`src/rtl/rab_miss_arbiter.sv`:
```
// Round-robin arbitration of per-port RAB misses into a single miss FIFO that
// software drains through the config register read path.
module rab_miss_arbiter #(
  parameter int  N_PORTS        = 3,
  parameter int  C_AXI_ID_WIDTH = 8,
  parameter int  FIFO_DEPTH     = 4,
  localparam int PORT_ID_WIDTH  = (N_PORTS > 1) ? $clog2(N_PORTS) : 1,
  localparam int LVL_WIDTH      = $clog2(FIFO_DEPTH) + 1
) (
  input  logic                                     s_axi_aclk,
  input  logic                                     s_axi_aresetn,
  input  logic [N_PORTS-1:0]                       miss_valid_i,
  input  logic [N_PORTS*32-1:0]                    miss_addr_i,
  input  logic [N_PORTS*C_AXI_ID_WIDTH-1:0]        miss_id_i,
  output logic [N_PORTS-1:0]                       miss_ready_o,
  input  logic                                     pop_i,
  input  logic                                     clear_i,
  output logic                                     head_valid_o,
  output logic [31:0]                              head_addr_o,
  output logic [PORT_ID_WIDTH+C_AXI_ID_WIDTH-1:0]  head_id_o,
  output logic                                     fifo_full_o,
  output logic [LVL_WIDTH-1:0]                     fifo_level_o,
  output logic                                     stall_o
);

  localparam int PTR_WIDTH   = $clog2(FIFO_DEPTH);
  localparam int HID_WIDTH   = PORT_ID_WIDTH + C_AXI_ID_WIDTH;
  localparam int ENTRY_WIDTH = HID_WIDTH + 32;
  localparam int PEXT_W      = PORT_ID_WIDTH + 1;

  localparam logic [LVL_WIDTH-1:0]     LVL_FULL  = LVL_WIDTH'(FIFO_DEPTH);
  localparam logic [LVL_WIDTH-1:0]     LVL_ZERO  = {LVL_WIDTH{1'b0}};
  localparam logic [LVL_WIDTH-1:0]     LVL_ONE   = LVL_WIDTH'(1);
  localparam logic [PEXT_W-1:0]        PORTS_EXT = PEXT_W'(N_PORTS);
  localparam logic [PORT_ID_WIDTH-1:0] LAST_PORT = PORT_ID_WIDTH'(N_PORTS - 1);
  localparam logic [PORT_ID_WIDTH-1:0] PORT_ZERO = {PORT_ID_WIDTH{1'b0}};
  localparam logic [PTR_WIDTH-1:0]     PTR_ZERO  = {PTR_WIDTH{1'b0}};
  localparam logic [PTR_WIDTH-1:0]     PTR_ONE   = PTR_WIDTH'(1);

  logic [ENTRY_WIDTH-1:0]   mem_q [FIFO_DEPTH];
  logic [ENTRY_WIDTH-1:0]   mem_d [FIFO_DEPTH];
  logic [PTR_WIDTH-1:0]     wr_ptr_q, wr_ptr_d;
  logic [PTR_WIDTH-1:0]     rd_ptr_q, rd_ptr_d;
  logic [LVL_WIDTH-1:0]     count_q, count_d;
  logic [PORT_ID_WIDTH-1:0] rr_ptr_q, rr_ptr_d;

  logic                     grant_found_s;
  logic [PORT_ID_WIDTH-1:0] grant_idx_s;
  logic [PEXT_W-1:0]        cand_s;
  logic                     grant_s;
  logic                     pop_s;
  logic [ENTRY_WIDTH-1:0]   wr_entry_s;
  logic [ENTRY_WIDTH-1:0]   head_entry_s;

  // Round-robin search: first requesting port at or after rr_ptr, wrapping.
  always_comb begin
    grant_found_s = 1'b0;
    grant_idx_s   = PORT_ZERO;
    cand_s        = {PEXT_W{1'b0}};
    for (int i = 0; i < N_PORTS; i++) begin
      cand_s = {1'b0, rr_ptr_q} + PEXT_W'(i);
      if (cand_s >= PORTS_EXT) begin
        cand_s = cand_s - PORTS_EXT;
      end else begin
        cand_s = cand_s;
      end
      if (!grant_found_s && miss_valid_i[cand_s[PORT_ID_WIDTH-1:0]]) begin
        grant_found_s = 1'b1;
        grant_idx_s   = cand_s[PORT_ID_WIDTH-1:0];
      end else begin
        grant_found_s = grant_found_s;
        grant_idx_s   = grant_idx_s;
      end
    end
  end

  // Grant/pop qualification; a full FIFO blocks the grant even when popping
  // so that pop_i never reaches miss_ready_o combinationally.
  always_comb begin
    grant_s = grant_found_s & (count_q != LVL_FULL) & ~clear_i & s_axi_aresetn;
    pop_s   = pop_i & (count_q != LVL_ZERO) & ~clear_i;
    for (int p = 0; p < N_PORTS; p++) begin
      miss_ready_o[p] = grant_s && (grant_idx_s == PORT_ID_WIDTH'(p));
    end
    wr_entry_s = {grant_idx_s,
                  miss_id_i[grant_idx_s*C_AXI_ID_WIDTH +: C_AXI_ID_WIDTH],
                  miss_addr_i[grant_idx_s*32 +: 32]};
  end

  // Next-state for pointers, occupancy and round-robin position.
  always_comb begin
    wr_ptr_d = wr_ptr_q;
    rd_ptr_d = rd_ptr_q;
    count_d  = count_q;
    rr_ptr_d = rr_ptr_q;
    if (clear_i) begin
      wr_ptr_d = PTR_ZERO;
      rd_ptr_d = PTR_ZERO;
      count_d  = LVL_ZERO;
      rr_ptr_d = PORT_ZERO;
    end else begin
      if (grant_s) begin
        wr_ptr_d = wr_ptr_q + PTR_ONE;
        if (grant_idx_s == LAST_PORT) begin
          rr_ptr_d = PORT_ZERO;
        end else begin
          rr_ptr_d = grant_idx_s + PORT_ID_WIDTH'(1);
        end
      end else begin
        wr_ptr_d = wr_ptr_q;
        rr_ptr_d = rr_ptr_q;
      end
      if (pop_s) begin
        rd_ptr_d = rd_ptr_q + PTR_ONE;
      end else begin
        rd_ptr_d = rd_ptr_q;
      end
      case ({grant_s, pop_s})
        2'b10:   count_d = count_q + LVL_ONE;
        2'b01:   count_d = count_q - LVL_ONE;
        default: count_d = count_q;
      endcase
    end
  end

  // Storage write on grant.
  always_comb begin
    for (int k = 0; k < FIFO_DEPTH; k++) begin
      mem_d[k] = mem_q[k];
    end
    if (grant_s) begin
      mem_d[wr_ptr_q] = wr_entry_s;
    end else begin
      mem_d[wr_ptr_q] = mem_q[wr_ptr_q];
    end
  end

  // State registers.
  always_ff @(posedge s_axi_aclk or negedge s_axi_aresetn) begin
    if (!s_axi_aresetn) begin
      wr_ptr_q <= PTR_ZERO;
      rd_ptr_q <= PTR_ZERO;
      count_q  <= LVL_ZERO;
      rr_ptr_q <= PORT_ZERO;
      for (int k = 0; k < FIFO_DEPTH; k++) begin
        mem_q[k] <= {ENTRY_WIDTH{1'b0}};
      end
    end else begin
      wr_ptr_q <= wr_ptr_d;
      rd_ptr_q <= rd_ptr_d;
      count_q  <= count_d;
      rr_ptr_q <= rr_ptr_d;
      for (int k = 0; k < FIFO_DEPTH; k++) begin
        mem_q[k] <= mem_d[k];
      end
    end
  end

  // Head view and status; head fields read as zero while empty.
  always_comb begin
    head_entry_s = mem_q[rd_ptr_q];
    head_valid_o = (count_q != LVL_ZERO);
    if (head_valid_o) begin
      head_addr_o = head_entry_s[31:0];
      head_id_o   = head_entry_s[ENTRY_WIDTH-1:32];
    end else begin
      head_addr_o = 32'h0000_0000;
      head_id_o   = {HID_WIDTH{1'b0}};
    end
    fifo_full_o  = (count_q == LVL_FULL);
    fifo_level_o = count_q;
    stall_o      = fifo_full_o & (|miss_valid_i);
  end

  rab_miss_arbiter_chk #(
    .N_PORTS    (N_PORTS),
    .LVL_WIDTH  (LVL_WIDTH),
    .FIFO_DEPTH (FIFO_DEPTH)
  ) u_chk (
    .clk   (s_axi_aclk),
    .rst_n (s_axi_aresetn),
    .clear (clear_i),
    .full  (fifo_full_o),
    .ready (miss_ready_o),
    .level (fifo_level_o)
  );

endmodule

// Protocol checker for the arbiter: one-hot grant, blocked grant when full or
// clearing, and bounded occupancy.
module rab_miss_arbiter_chk #(
  parameter int N_PORTS    = 3,
  parameter int LVL_WIDTH  = 3,
  parameter int FIFO_DEPTH = 4
) (
  input logic                 clk,
  input logic                 rst_n,
  input logic                 clear,
  input logic                 full,
  input logic [N_PORTS-1:0]   ready,
  input logic [LVL_WIDTH-1:0] level
);

  localparam logic [LVL_WIDTH-1:0] LVL_FULL = LVL_WIDTH'(FIFO_DEPTH);

  a_onehot: assert property (@(posedge clk) disable iff (!rst_n)
    $onehot0(ready));
  a_full_blocks: assert property (@(posedge clk) disable iff (!rst_n)
    full |-> (ready == {N_PORTS{1'b0}}));
  a_clear_blocks: assert property (@(posedge clk) disable iff (!rst_n)
    clear |-> (ready == {N_PORTS{1'b0}}));
  a_clear_empties: assert property (@(posedge clk) disable iff (!rst_n)
    clear |=> (level == {LVL_WIDTH{1'b0}}));
  a_level_bound: assert property (@(posedge clk) disable iff (!rst_n)
    level <= LVL_FULL);

endmodule
```
`config.mk`:
```
export PLATFORM = ihp-sg13g2
export DESIGN_NAME = rab_miss_arbiter
export DESIGN_NICKNAME = d
export VERILOG_FILES = /design/src/rtl/rab_miss_arbiter.sv
export SDC_FILE = /design/constraint.sdc
export NUM_CORES = 1
export LEC_CHECK = 0
export ABC_AREA = 1
export BUFFER_PORTS_ARGS = -buffer_cell sg13g2_buf_4
export CORE_UTILIZATION = 53
export DETAILED_ROUTE_END_ITERATION = 10
export PLACE_DENSITY = 0.83
export SYNTH_ARGS = -nofsm -noshare
export SYNTH_HDL_FRONTEND = slang
export SYNTH_SLANG_ARGS = --single-unit
```
`constraint.sdc`:
```
create_clock -name s_axi_aclk -period 1.2 [get_ports s_axi_aclk]
set_input_delay 0.12 -clock s_axi_aclk [delete_from_list [all_inputs] [get_ports s_axi_aclk]]
set_output_delay 0.12 -clock s_axi_aclk [all_outputs]
set_load 0.02 [all_outputs]
```
Word level (Yosys, flattened, before mapping) --
Index checks and enable logic that the tools add are counted.
Operators by class: add/sub/neg operators 10, magnitude comparators 9, equal/unequal tests 6, shift-type cells 2, multiplexer cells 37, bitwise logic cells 9, reduce and logical (&&, ||, !) cells 14
Operator list (number):
- $bwmux W168 | 2
- $mux W42 | 5
- $bmux W42 S2 | 2
- $mux W168 | 1
- $shiftx A96 B8 Y32 | 1
- $demux W42 S2 | 1
- $mux W32 | 1
- $mux W2 | 13
- $shiftx A24 B6 Y8 | 1
- $mux W10 | 1
- $lt A2 B3 Y1 const B | 3
- $add A2 B1 Y2 const B | 3
- $and A1 B1 Y1 | 6
- $bmux W1 S2 | 3
- $ge A3 B2 Y1 const B | 2
- $ge A3 B3 Y1 const B | 2
- $logic_and A1 B1 Y1 | 6
- $mux W1 | 6
- $not A2 Y3 | 2
- $pmux W3 S2 | 1
- $reduce_bool A3 Y1 | 2
- $sub A2 B2 Y2 const B | 3
- $eq A2 B1 Y1 const B | 2
- $eq A2 B2 Y1 const B | 2
- other kinds (14) | 16
Word-level totals: register bits 177, input port bits 127, output and inout port bits 51, word-level logic and storage cells 95

Longest topological paths before layout --
Gate-level depths: netlist (run 1).
depth in word-level cells 17, depth in mapped cells 15, depth with buffers taken out 12

Worst setup path before layout (run 1) --
OpenSTA, ideal clock, no wires.
path type register -> register, from register rr_ptr_q[1], to register mem_q[167] (netlist name), setup time 0.130 ns, data arrival time 1.277 ns, data required time 1.070 ns, setup slack -0.207 ns, stages on the path, launching flop included 13, buffers on the path 2, period minus slack after synthesis 1.407 ns, cells stage by stage dfrbpq_1 xor2_1 o21ai_1 nor2_2 nand2_1 nor2_1 nor2b_2 buf_4 nor2_1 or2_1 buf_2 nand2_1 o21ai_1
On the way: longest elaborated chain between the ends 15, elaborated cells on any way between the ends 32, classes of those cells 5 x add/sub; 3 x order compare; 17 x mux; 3 x bitwise; 4 x reduce/logical
Ends and longest elaborated chain:
- start, declared | line 45 | logic [PORT_ID_WIDTH-1:0] rr_ptr_q, rr_ptr_d;
- start signal, assigned | line 152 | rr_ptr_q <= rr_ptr_d;
- branches (longest 14 deep; another with $add A2 B1 Y3)
- $mux W168 * | line 131 | if (grant_s) begin
- end signal, assigned by index | line 146 | mem_q[k] <= {ENTRY_WIDTH{1'b0}};
- end signal, assigned by index | line 154 | mem_q[k] <= mem_d[k];
- end, declared | line 40 | logic [ENTRY_WIDTH-1:0] mem_q [FIFO_DEPTH];
Mark *: on every way between the ends. The select of a mux whose other input is x is not followed. A chain may end at the register's enable or synchronous reset.

Final worst setup path (run 1) --
from register rr_ptr_q[1], to register mem_q[12] (netlist name)
On the way: longest elaborated chain between the ends 15, elaborated cells on any way between the ends 33, classes of those cells 5 x add/sub; 3 x order compare; 1 x shift; 17 x mux; 3 x bitwise; 4 x reduce/logical
Ends and longest elaborated chain (line):
- branches (longest 14 deep; another with $add A2 B1 Y3)
- $mux W168 * | 131
Marked as above.

==> flow_metrics.py, run 1 <==
metrics = {
    "clocking": {
        "root_buffer": "buf_8",
        "clkLatencyLatePin_ns": 0.38,
        "htreeDepth": 5,
        "cts.clk_slew.worst_paths_ns": 0.03,
        "hold_buffers": 0,
        "cts_tree": "done",
        "cts_sinks": 177,
        "cts.path.max_buffers": 3,
        "numCtsBuffers": 49,
    },
    "floorplanning": {
        "ios": 178,
        "die_width_um": 236,
        "die_h_um": 236,
        "nWellTaps": 0,
        "die_area_mm2": 0.0555,
        "num_rows": 52,
        "start_util_pct": 54.2,
        "core-area_mm2": 0.0393,
    },
    "cells_and_area": {
        "syn2layout_area_growth_pct": 40.8,
        "drive_gt1_share_pct": 33.8,
        "final_nets": 2272,
        "n_antenna_cell": 0,
        "fillers": 1548,
        "fin_cells": 2159,
    },
    "routing": {
        "final_antenna_net_count": 0,
        "drc": 0,
        "first_iter_violations": 1278,
        "drtPass1Iterations": 5,
        "wl_per_cell_um": 28.5,
        "vias": 13900,
        "routed_wl_um": 61600,
        "via_per_inst": 6.45,
    },
    "worst_setup_path": {
        "required_ns": 1.46,
        "worstSetupEndpointType": "flip-flop",
        "r2r_slack_ns": -0.49,
        "start_kind": "flip-flop",
        "cp.arrival_ns": 1.94,
        "worstSetupPathType": "reg -> reg",
        "cp_max_fo": 7,
        "rr_startpoint": "rr_ptr_q[1]$_DFFE_PN0P_",
        "startpoint": "rr_ptr_q[1]$_DFFE_PN0P_",
    },
    "timing": {
        "period_minus_slack_ns": 1.69,
        "grt_setup_unrepaired": "true",
        "slew_viol_final": 0,
        "max_freq_ghz": 0.592,
        "fin_skew_ns": 0.00821,
        "setup_ws_ns": -0.489,
        "setup_violations": 219,
        "hold_viol_final": 0,
        "fin_crit_sh_pct": 141,
        "drv_fanout": 1,
        "worstMarginPinSlew_ns": 0.257,
        "slew_headroom_pct": 89.7,
    },
    "pwr": {
        "clkPwrFrac_pct": 19.8,
        "power_density_mw_per_mm2": 1020,
        "vdd_ir_drop_max_uv": 17700,
        "leakagePower_nw": 899,
        "intPower_mw": 21.3,
        "combinationalPowerShare_pct": 37.6,
        "netSwitchingPower_mw": 9.27,
        "sw_frac_of_total_pct": 30.3,
        "seqPwrFrac_pct": 42.6,
    },
    "synth": {
        "yosys_warnings": 1,
        "syn-cell-area_mm2": 0.0213,
        "synth_xor_area_share_pct": 0.136,
        "yosysSeqAreaShare_pct": 40.7,
        "ys_seq_elements": 177,
        "synth.avg_cell_area_um2": 12.4,
        "synth_comb_area_leader": "simple AND/OR/NAND/NOR gates",
        "yosys.cell_types.count": 29,
        "synth.area.mux_share_pct": 0,
        "synth_compound_area_share_pct": 15.1,
        "syn-num-nets": 1839,
        "synthCells": 1712,
        "synth_simple_gate_area_share_pct": 35.1,
    },
    "global_routing": {
        "track_usage_pct": 13.5,
        "use_metal2_pct": 33.1,
        "grt_use_metal4_pct": 0.713,
        "grt_max_degree": 17,
        "antenna_found_initial": 0,
        "grt_pass1_vias": 12900,
        "grt_pass1_wl_um": 88400,
        "grt_use_metal3_pct": 21.2,
        "globalRouteOverflowTotal": 0,
        "grt.busiest_layer": "Metal2",
    },
    "placed_design": {
        "io_buffer_count": 177,
        "dpl_worst_slack_ns": -0.339,
        "dp_cells": 2048,
        "gp_congestion": 0.576,
        "hpwl_um": 41800,
    },
    "job": {
        "drv_cap": 0,
    },
    "outcome": {
        "violations": "max-fanout violations, negative setup slack",
        "status": "finished, violations left",
    },
    "worst_hold_path": {
        "hold_class": "in -> async",
    },
}
## repair_timing
action | 4_1_cts | 5_1_grt
pin swaps | 34 | 49
setup buffers | 38 | 25
setup endpoints to repair | 216 | 222
resized for setup | 138 | 235
## cells in the final DEF, fill, tap and decap left out, types with 2 or more instances in the layout
master    count
nor2_2       11
a22oi_1      85
and3_2       40
dfrbpq_1    171
nand2_1     353
dfrbpq_2      6
nand2_2     188
buf_16       40
nor2b_1       2
nor3_2        2
buf_1       148
buf_8       107
inv_1       145
inv_2         8
nor2_1      173
o21ai_1      89
buf_2        68
nand2b_1     58
buf_4       191
nand3_1      98
a21oi_1     100
a21oi_2      65
## metal layers
layer / wire length [um] / part of all wire, %
Metal5: 225 / 0.37
Metal4: 5940 / 9.6
Metal3: 25900 / 42
Metal2: 29600 / 48
## registers in the layout, indices dropped and copies added, names as in the netlist
signal and cells:
rd_ptr_q 2, mem_q 168, rr_ptr_q 2, fifo_level_o 3, wr_ptr_q 2
## worst paths after layout
kind	endpoint	depth (start not counted)
setup / recovery	mem_q[12]$_DFFE_PN0P_	15
min in group s_axi_aclk	fifo_level_o[2]$_DFFE_PN0P_	3
hold reg to reg	mem_q[71]$_DFFE_PN0P_	2
max in group asynchronous	mem_q[90]$_DFFE_PN0P_	5
hold / removal	fifo_level_o[1]$_DFFE_PN0P_	2
setup reg to reg	mem_q[12]$_DFFE_PN0P_	15
## cell type report
class | instances | area (um2) | share of cell area [%]
flip-flops and latches | 177 | 8680 | 28.9
clock buffers | 50 | 1510 | 5.04
multi-input cells | 1274 | 11700 | 38.9
repair buffers | 504 | 7290 | 24.3
inverters | 139 | 777 | 2.59
clock inverters | 15 | 81.6 | 0.272
## Yosys cell counts (all sizes together)
master	number	area, um2
o21ai	89	807
nand3	98	889
xor2	1	14.5
xnor2	1	14.5
dfrbpq	177	8670
a22oi	85	922
nor2	184	1350
or2	1	9.07
and3	41	521
nand2b	59	541
nor3	3	27.2
nor2b	3	30.8
buf	122	1150
a21oi	165	1500
or3	1	12.7
nand4	1	10.9
nand3b	1	12.7
inv	139	760
nand2	541	4080
## cell families after synthesis
logic type / after synthesis
xor+xnor: 2
compound gates: 339
simple gates: 933
flops: 177
buf+inv: 261
## metrics by stage
step           setup TNS, ns  power (mW)  cell area, um2  util [%]  hold slack [ns]
2_1_floorplan         -13.42        17.9           21400         -            0.179
3_3_place_gp          -34.33        21.3           25900      65.8            0.292
3_5_place_dp          -47.12        21.6           25900      65.8            0.295
4_1_cts               -65.24        28.9           28700      72.9           0.0323
5_1_grt               -94.37        31.8           30000      76.3           0.0323
6_report              -76.35        30.6           30000      76.3           0.0601
## power groups by stage
stage | combinational, mW | clock, mW | sequential [mW]
floorplan | 5.41 | 0 | 12.5
detailed placement | 8.69 | 0 | 12.9
global placement | 8.42 | 0 | 12.9
global route | 12.3 | 6.30 | 13.2
finish | 11.5 | 6.04 | 13.0
CTS | 9.99 | 6.00 | 12.9
## worst max-delay path, cell delays in order, from the launching register on
cell and delay [ns]:
dfrbpq_2 0.21, xnor2_1 0.14, buf_1 0.10, nand2_2 0.03
nand3_1 0.10, buf_1 0.11, nand2_2 0.05, buf_1 0.09
o21ai_1 0.06, buf_2 0.12, buf_8 0.10, buf_2 0.09
a21oi_1 0.10, nand2_2 0.16, nand2_2 0.06, nand2_1 0.05
Power figures use the tool's default switching activity.
==> run 2: changes to the inputs <==
--- a/config.mk
+++ b/config.mk
@@ -7,6 +7,7 @@
 export LEC_CHECK = 0
 export ABC_AREA = 1
 export BUFFER_PORTS_ARGS = -buffer_cell sg13g2_buf_4
+export CORE_ASPECT_RATIO = 0.75
 export CORE_UTILIZATION = 53
 export DETAILED_ROUTE_END_ITERATION = 10
 export PLACE_DENSITY = 0.83
==> flow_metrics.py, run 2 (same netlist as run 1, synthesis figures left out) <==
metrics = {
    "outcome": {
        "status": "finished, violations left",
        "violations": "max-fanout violations, negative setup slack",
    },
    "timing": {
        "max_freq_ghz": 0.561,
        "hold_slack_ns": 0.0443,
        "setup_ws_ns": -0.584,
        "hold_viol_final": 0,
        "setup_violations": 220,
        "slew_viol_final": 0,
        "setup_tns_ns": -93.97,
        "period_minus_slack_ns": 1.78,
        "slew_headroom_pct": 89.0,
        "worstMarginPinSlew_ns": 0.276,
        "drv_fanout": 1,
        "fin_skew_ns": 0.00846,
        "fin_crit_sh_pct": 149,
        "grt_setup_unrepaired": "true",
    },
    "pwr": {
        "netSwitchingPower_mw": 9.49,
        "combinationalPowerShare_pct": 37.9,
        "leakagePower_nw": 916,
        "sw_frac_of_total_pct": 30.8,
        "seqPwrFrac_pct": 42.4,
        "clkPwrFrac_pct": 19.7,
        "vdd_ir_drop_max_uv": 14800,
        "intPower_mw": 21.4,
        "power_density_mw_per_mm2": 1030,
    },
    "worst_setup_path": {
        "worstSetupPathType": "reg -> out",
        "start_kind": "flip-flop",
        "worstSetupEndpointType": "primary output",
        "required_ns": 1.08,
        "rr_startpoint": "rr_ptr_q[1]$_DFFE_PN0P_",
        "worstRegToRegCells": 17,
        "cp.arrival_ns": 1.66,
        "reg2reg_to": "mem_q[52]$_DFFE_PN0P_",
        "r2r_slack_ns": -0.58,
        "cp_max_fo": 4,
    },
    "worst_hold_path": {
        "hold_depth": 5,
        "worstHoldEndpoint": "mem_q[31]$_DFFE_PN0P_",
        "hold_class": "in -> reg",
        "hp-start": "miss_addr_i[95]",
    },
    "floorplanning": {
        "die_area_mm2": 0.0556,
        "die_h_um": 209,
        "ios": 178,
        "start_util_pct": 54.3,
        "core-area_mm2": 0.0393,
        "die_width_um": 267,
        "nWellTaps": 0,
        "num_rows": 45,
    },
    "global_routing": {
        "grt_pass1_vias": 13300,
        "grt_pass1_wl_um": 94400,
        "globalRouteOverflowTotal": 0,
        "grt_max_degree": 17,
        "track_usage_pct": 14.4,
        "antenna_found_initial": 0,
    },
    "clocking": {
        "cts_tree": "done",
        "hold_buffers": 0,
        "cts.path.max_buffers": 3,
        "cts.clk_slew.worst_paths_ns": 0.03,
        "cts_sinks": 177,
        "htreeDepth": 5,
        "clkLatencyLatePin_ns": 0.38,
        "root_buffer": "buf_8",
        "numCtsBuffers": 49,
    },
    "routing": {
        "routed_wl_um": 63800,
        "drc": 0,
        "metal4_length_um": 6200,
        "wl_metal2_um": 30100,
        "wl_per_cell_um": 29.6,
        "dr_wl_metal3_um": 27300,
        "first_iter_violations": 1232,
        "final_antenna_net_count": 0,
        "drtPass1Iterations": 5,
        "via_per_inst": 6.49,
        "vias": 14000,
    },
    "cells_and_area": {
        "final_common_cell": "nand2_1",
        "syn2layout_area_growth_pct": 40.0,
        "n_antenna_cell": 0,
        "drive_gt1_share_pct": 29.7,
        "final_nets": 2269,
        "largest_register_ffs": 168,
        "final_cell_mix": "nand2_1 (461), nor2_1 (171), dfrbpq_1 (171)",
        "regMostFlops": "mem_q",
    },
    "job": {
        "drv_cap": 0,
    },
    "placed_design": {
        "gp_congestion": 0.561,
        "hpwl_um": 43200,
        "dpl_worst_slack_ns": -0.326,
        "io_buffer_count": 177,
    },
}
## run 2: changes by cell type in the layout (fill, tap and decap cells not counted), sizes merged
cell	before	now
buf	554	550
## run 2: how the worst max path moves through the flow
stage | slack [ns] | start | endpoint
after floorplan | -0.09 | rr_ptr_q[1]$_DFFE_PN0P_ | mem_q[128]$_DFFE_PN0P_
after global placement | -0.27 | rr_ptr_q[1]$_DFFE_PN0P_ | mem_q[104]$_DFFE_PN0P_
after detailed placement | -0.33 | rr_ptr_q[1]$_DFFE_PN0P_ | mem_q[101]$_DFFE_PN0P_
after CTS | -0.40 | rr_ptr_q[1]$_DFFE_PN0P_ | miss_ready_o[0]
after global routing | -0.66 | rr_ptr_q[1]$_DFFE_PN0P_ | miss_ready_o[0]
final | -0.58 | rr_ptr_q[1]$_DFFE_PN0P_ | miss_ready_o[0]
## run 2: power by group through the flow
| stage | combinational [mW] | sequential [mW] | clock [mW] |
|---|---|---|---|
| 2_1_floorplan | 5.41 | 12.5 | 0 |
| 3_3_place_gp | 8.52 | 12.9 | 0 |
| 3_5_place_dp | 8.85 | 13.0 | 0 |
| 4_1_cts | 10.8 | 12.9 | 5.99 |
| 5_1_grt | 12.5 | 13.3 | 6.30 |
| 6_report | 11.7 | 13.1 | 6.08 |
## run 2: what timing repair did
item / CTS / global route
endpoints found under the hold margin: 0 / 0
endpoints found under the setup margin: 220 / 224
cloned: 0 / 0
gates resized for setup: 235 / 86
setup buffers: 44 / 18
pin swaps: 57 / 43
## run 2: layout make-up
class	count	area, um2
clock buffer	49	1500
clock inverter	15	81.6
fill	1505	9430
inverter	139	789
multi-input combinational	1274	11400
sequential	177	8680
timing repair buffer	501	7370
## run 2: per-layer routing
metal	vias up	GRT usage, %	part of all wire, %
Metal5	-	0	0.18
Metal4	23	0.905	9.7
Metal3	951	22.1	43
Metal2	6456	36.3	47
Metal1	6546	-	-
## run 2: stage by stage
stage | cell area, um2 | utilization [%] | std cells | power (mW)
6_report | 29800 | 76.0 | 2155 | 30.9
5_1_grt | 29800 | 76.0 | 2155 | 32.1
4_1_cts | 29300 | 74.7 | 2147 | 29.7
3_5_place_dp | 25900 | 65.9 | 2046 | 21.8
3_3_place_gp | 25900 | 65.9 | 2046 | 21.4
2_1_floorplan | 21400 | - | 1712 | 17.9
## run 2: critical path, stage by stage, from the launching register on
cell	delay, ns
dfrbpq_2	0.22
xnor2_1	0.17
buf_1	0.10
nand2_1	0.03
nand3_1	0.12
buf_2	0.12
nand2_2	0.04
nor2_2	0.04
nor2b_2	0.08
buf_8	0.11
buf_8	0.07
nand2_2	0.06
inv_2	0.04
buf_8	0.07
==> run 3: changes to the inputs <==
--- a/config.mk
+++ b/config.mk
@@ -11,6 +11,7 @@
 export CORE_UTILIZATION = 53
 export DETAILED_ROUTE_END_ITERATION = 10
 export PLACE_DENSITY = 0.83
+export REMOVE_ABC_BUFFERS = 1
 export SYNTH_ARGS = -nofsm -noshare
 export SYNTH_HDL_FRONTEND = slang
 export SYNTH_SLANG_ARGS = --single-unit
==> flow_metrics.py, run 3 (same netlist as run 1, synthesis figures left out) <==
metrics = {
    "outcome": {
        "status": "finished, violations left",
        "violations": "max-fanout violations, negative setup slack",
    },
    "worst_setup_path": {
        "cp_common_cell": "buf_1",
        "worst_path_largest_cell_delay_ns": 0.20,
        "reg2reg_to": "mem_q[150]$_DFFE_PN0P_",
        "start_kind": "flip-flop",
        "r2r_slack_ns": -0.54,
        "rr_startpoint": "rr_ptr_q[1]$_DFFE_PN0P_",
        "required_ns": 1.46,
        "worstSetupEndpointType": "flip-flop",
        "worstRegToRegCells": 18,
        "cp.arrival_ns": 2.00,
        "path_cells": "buf_1 > nor2_2 > nand2_2 > o21ai_1 > buf_1 > buf_2 > nor2_2 > a21oi_2 > nor2b_2 > buf_8 > buf_8 > buf_16 > buf_16 > nand3_1 > nand2_2 > buf_1 > nand2_1 > nand2_1",
        "cp_max_fo": 5,
        "worstSetupPathType": "reg -> reg",
        "slowest_stage": "dfrbpq_2",
    },
    "floorplanning": {
        "core-area_mm2": 0.0393,
        "die_h_um": 209,
        "ios": 178,
        "nWellTaps": 0,
        "die_width_um": 267,
        "num_rows": 45,
        "die_area_mm2": 0.0556,
        "start_util_pct": 54.3,
    },
    "worst_hold_path": {
        "hold_class": "in -> reg",
        "worstHoldEndpoint": "rd_ptr_q[0]$_DFFE_PN0P_",
        "hp-start": "pop_i",
        "hold_depth": 5,
    },
    "timing": {
        "worstMarginPinSlew_ns": 0.283,
        "hold_viol_final": 0,
        "slew_headroom_pct": 88.7,
        "hold_slack_ns": 0.0548,
        "slew_viol_final": 0,
        "fin_skew_ns": 0.0125,
        "setup_violations": 223,
        "period_minus_slack_ns": 1.74,
        "max_freq_ghz": 0.575,
        "setup_ws_ns": -0.538,
        "fin_crit_sh_pct": 145,
        "setup_tns_ns": -90.83,
        "grt_setup_unrepaired": "true",
        "drv_fanout": 1,
    },
    "global_routing": {
        "grt_pass1_wl_um": 95000,
        "globalRouteOverflowTotal": 0,
        "track_usage_pct": 14.5,
        "grt_pass1_vias": 13300,
        "grt_max_degree": 17,
        "antenna_found_initial": 0,
    },
    "cells_and_area": {
        "regMostFlops": "mem_q",
        "final-seq-area_mm2": 0.00868,
        "n_antenna_cell": 0,
        "drive_gt1_share_pct": 35.2,
        "fin_cells": 2191,
        "largest_register_ffs": 168,
        "final_cell_mix": "nand2_1 (307), nand2_2 (234), buf_1 (183)",
        "syn2layout_area_growth_pct": 44.2,
        "multi_input_area_mm2": 0.0118,
        "final_common_cell": "nand2_1",
        "final_nets": 2305,
        "fillers": 1439,
        "finish.utilization_pct": 78.2,
        "fin_area_mm2": 0.0307,
    },
    "routing": {
        "first_iter_violations": 1594,
        "vias": 14800,
        "routed_wl_um": 70400,
        "via_per_inst": 6.77,
        "wl_per_cell_um": 32.1,
        "drtPass1Iterations": 5,
        "drc": 0,
        "final_antenna_net_count": 0,
    },
    "clocking": {
        "clkLatencyLatePin_ns": 0.38,
        "root_buffer": "buf_8",
        "htreeDepth": 5,
        "numCtsBuffers": 49,
        "cts_sinks": 177,
        "cts.path.max_buffers": 3,
        "cts_tree": "done",
        "cts.clk_slew.worst_paths_ns": 0.03,
    },
    "placed_design": {
        "hpwl_um": 43900,
        "gp_congestion": 0.583,
        "dpl_worst_slack_ns": -0.383,
        "placed_area_mm2": 0.0258,
        "io_buffer_count": 177,
        "dp_cells": 2054,
    },
    "pwr": {
        "p_total_mw": 31.9,
        "power_density_mw_per_mm2": 1040,
        "vdd_ir_drop_max_uv": 13500,
        "leakagePower_nw": 870,
    },
    "job": {
        "drv_cap": 0,
    },
}
[run 3: changes by cell type in the layout (fill, tap and decap cells not counted), sizes merged]
cell	previous run	this run
dlygate4sd3	0	1
buf	550	585
[run 3: report_power, final]
group          internal [mW]  switching (mW)
registers               11.5            1.66
logic                   6.25            6.30
clock network           4.00            2.17
total                   21.8            10.1
[run 3: critical path, delay by kind of cell, from the launching register on]
| family | cells | cell delay [ns] |
|---|---|---|
| flops | 1 | 0.20 |
| compound gates | 2 | 0.13 |
| buf+inv | 8 | 0.67 |
| simple gates | 8 | 0.60 |
[run 3: worst max-delay path by stage]
stage                            start                      to  slack (ns)  depth (start not counted)
2_1_floorplan  wr_ptr_q[1]$_DFFE_PN0P_    mem_q[8]$_DFFE_PN0P_       -1.70                          7
3_3_place_gp   rr_ptr_q[1]$_DFFE_PN0P_   mem_q[97]$_DFFE_PN0P_       -0.29                         11
3_5_place_dp   rr_ptr_q[1]$_DFFE_PN0P_   mem_q[87]$_DFFE_PN0P_       -0.38                         12
4_1_cts        rr_ptr_q[0]$_DFFE_PN0P_         miss_ready_o[2]       -0.47                         10
5_1_grt        rr_ptr_q[1]$_DFFE_PN0P_    mem_q[2]$_DFFE_PN0P_       -0.64                         17
6_report       rr_ptr_q[1]$_DFFE_PN0P_  mem_q[150]$_DFFE_PN0P_       -0.54                         18
[run 3: cell type report]
type                    instances  area share, %
clock buffers                  49           4.89
repair buffers                537           25.5
inverters                     139           2.59
clock inverters                15          0.266
multi-input cells            1274           38.5
flip-flops and latches        177           28.3
[run 3: routing by layer]
layer / vias to the layer above / track usage (%) / routed length, um / share of wire (%)
Metal1: 6636 / - / - / -
Metal2: 6782 / 36.3 / 31700 / 45
Metal3: 1377 / 21.9 / 28200 / 40
Metal4: 46 / 1.83 / 10000 / 14
Metal5: - / 0 / 428 / 0.61
[run 3: timing repair]
item	4_1_cts	5_1_grt
hold buffers	1	0
gates resized for setup	181	287
endpoints found under the setup margin	217	222
setup buffers	51	37
hold endpoints to repair	2	0
pin swaps	61	34
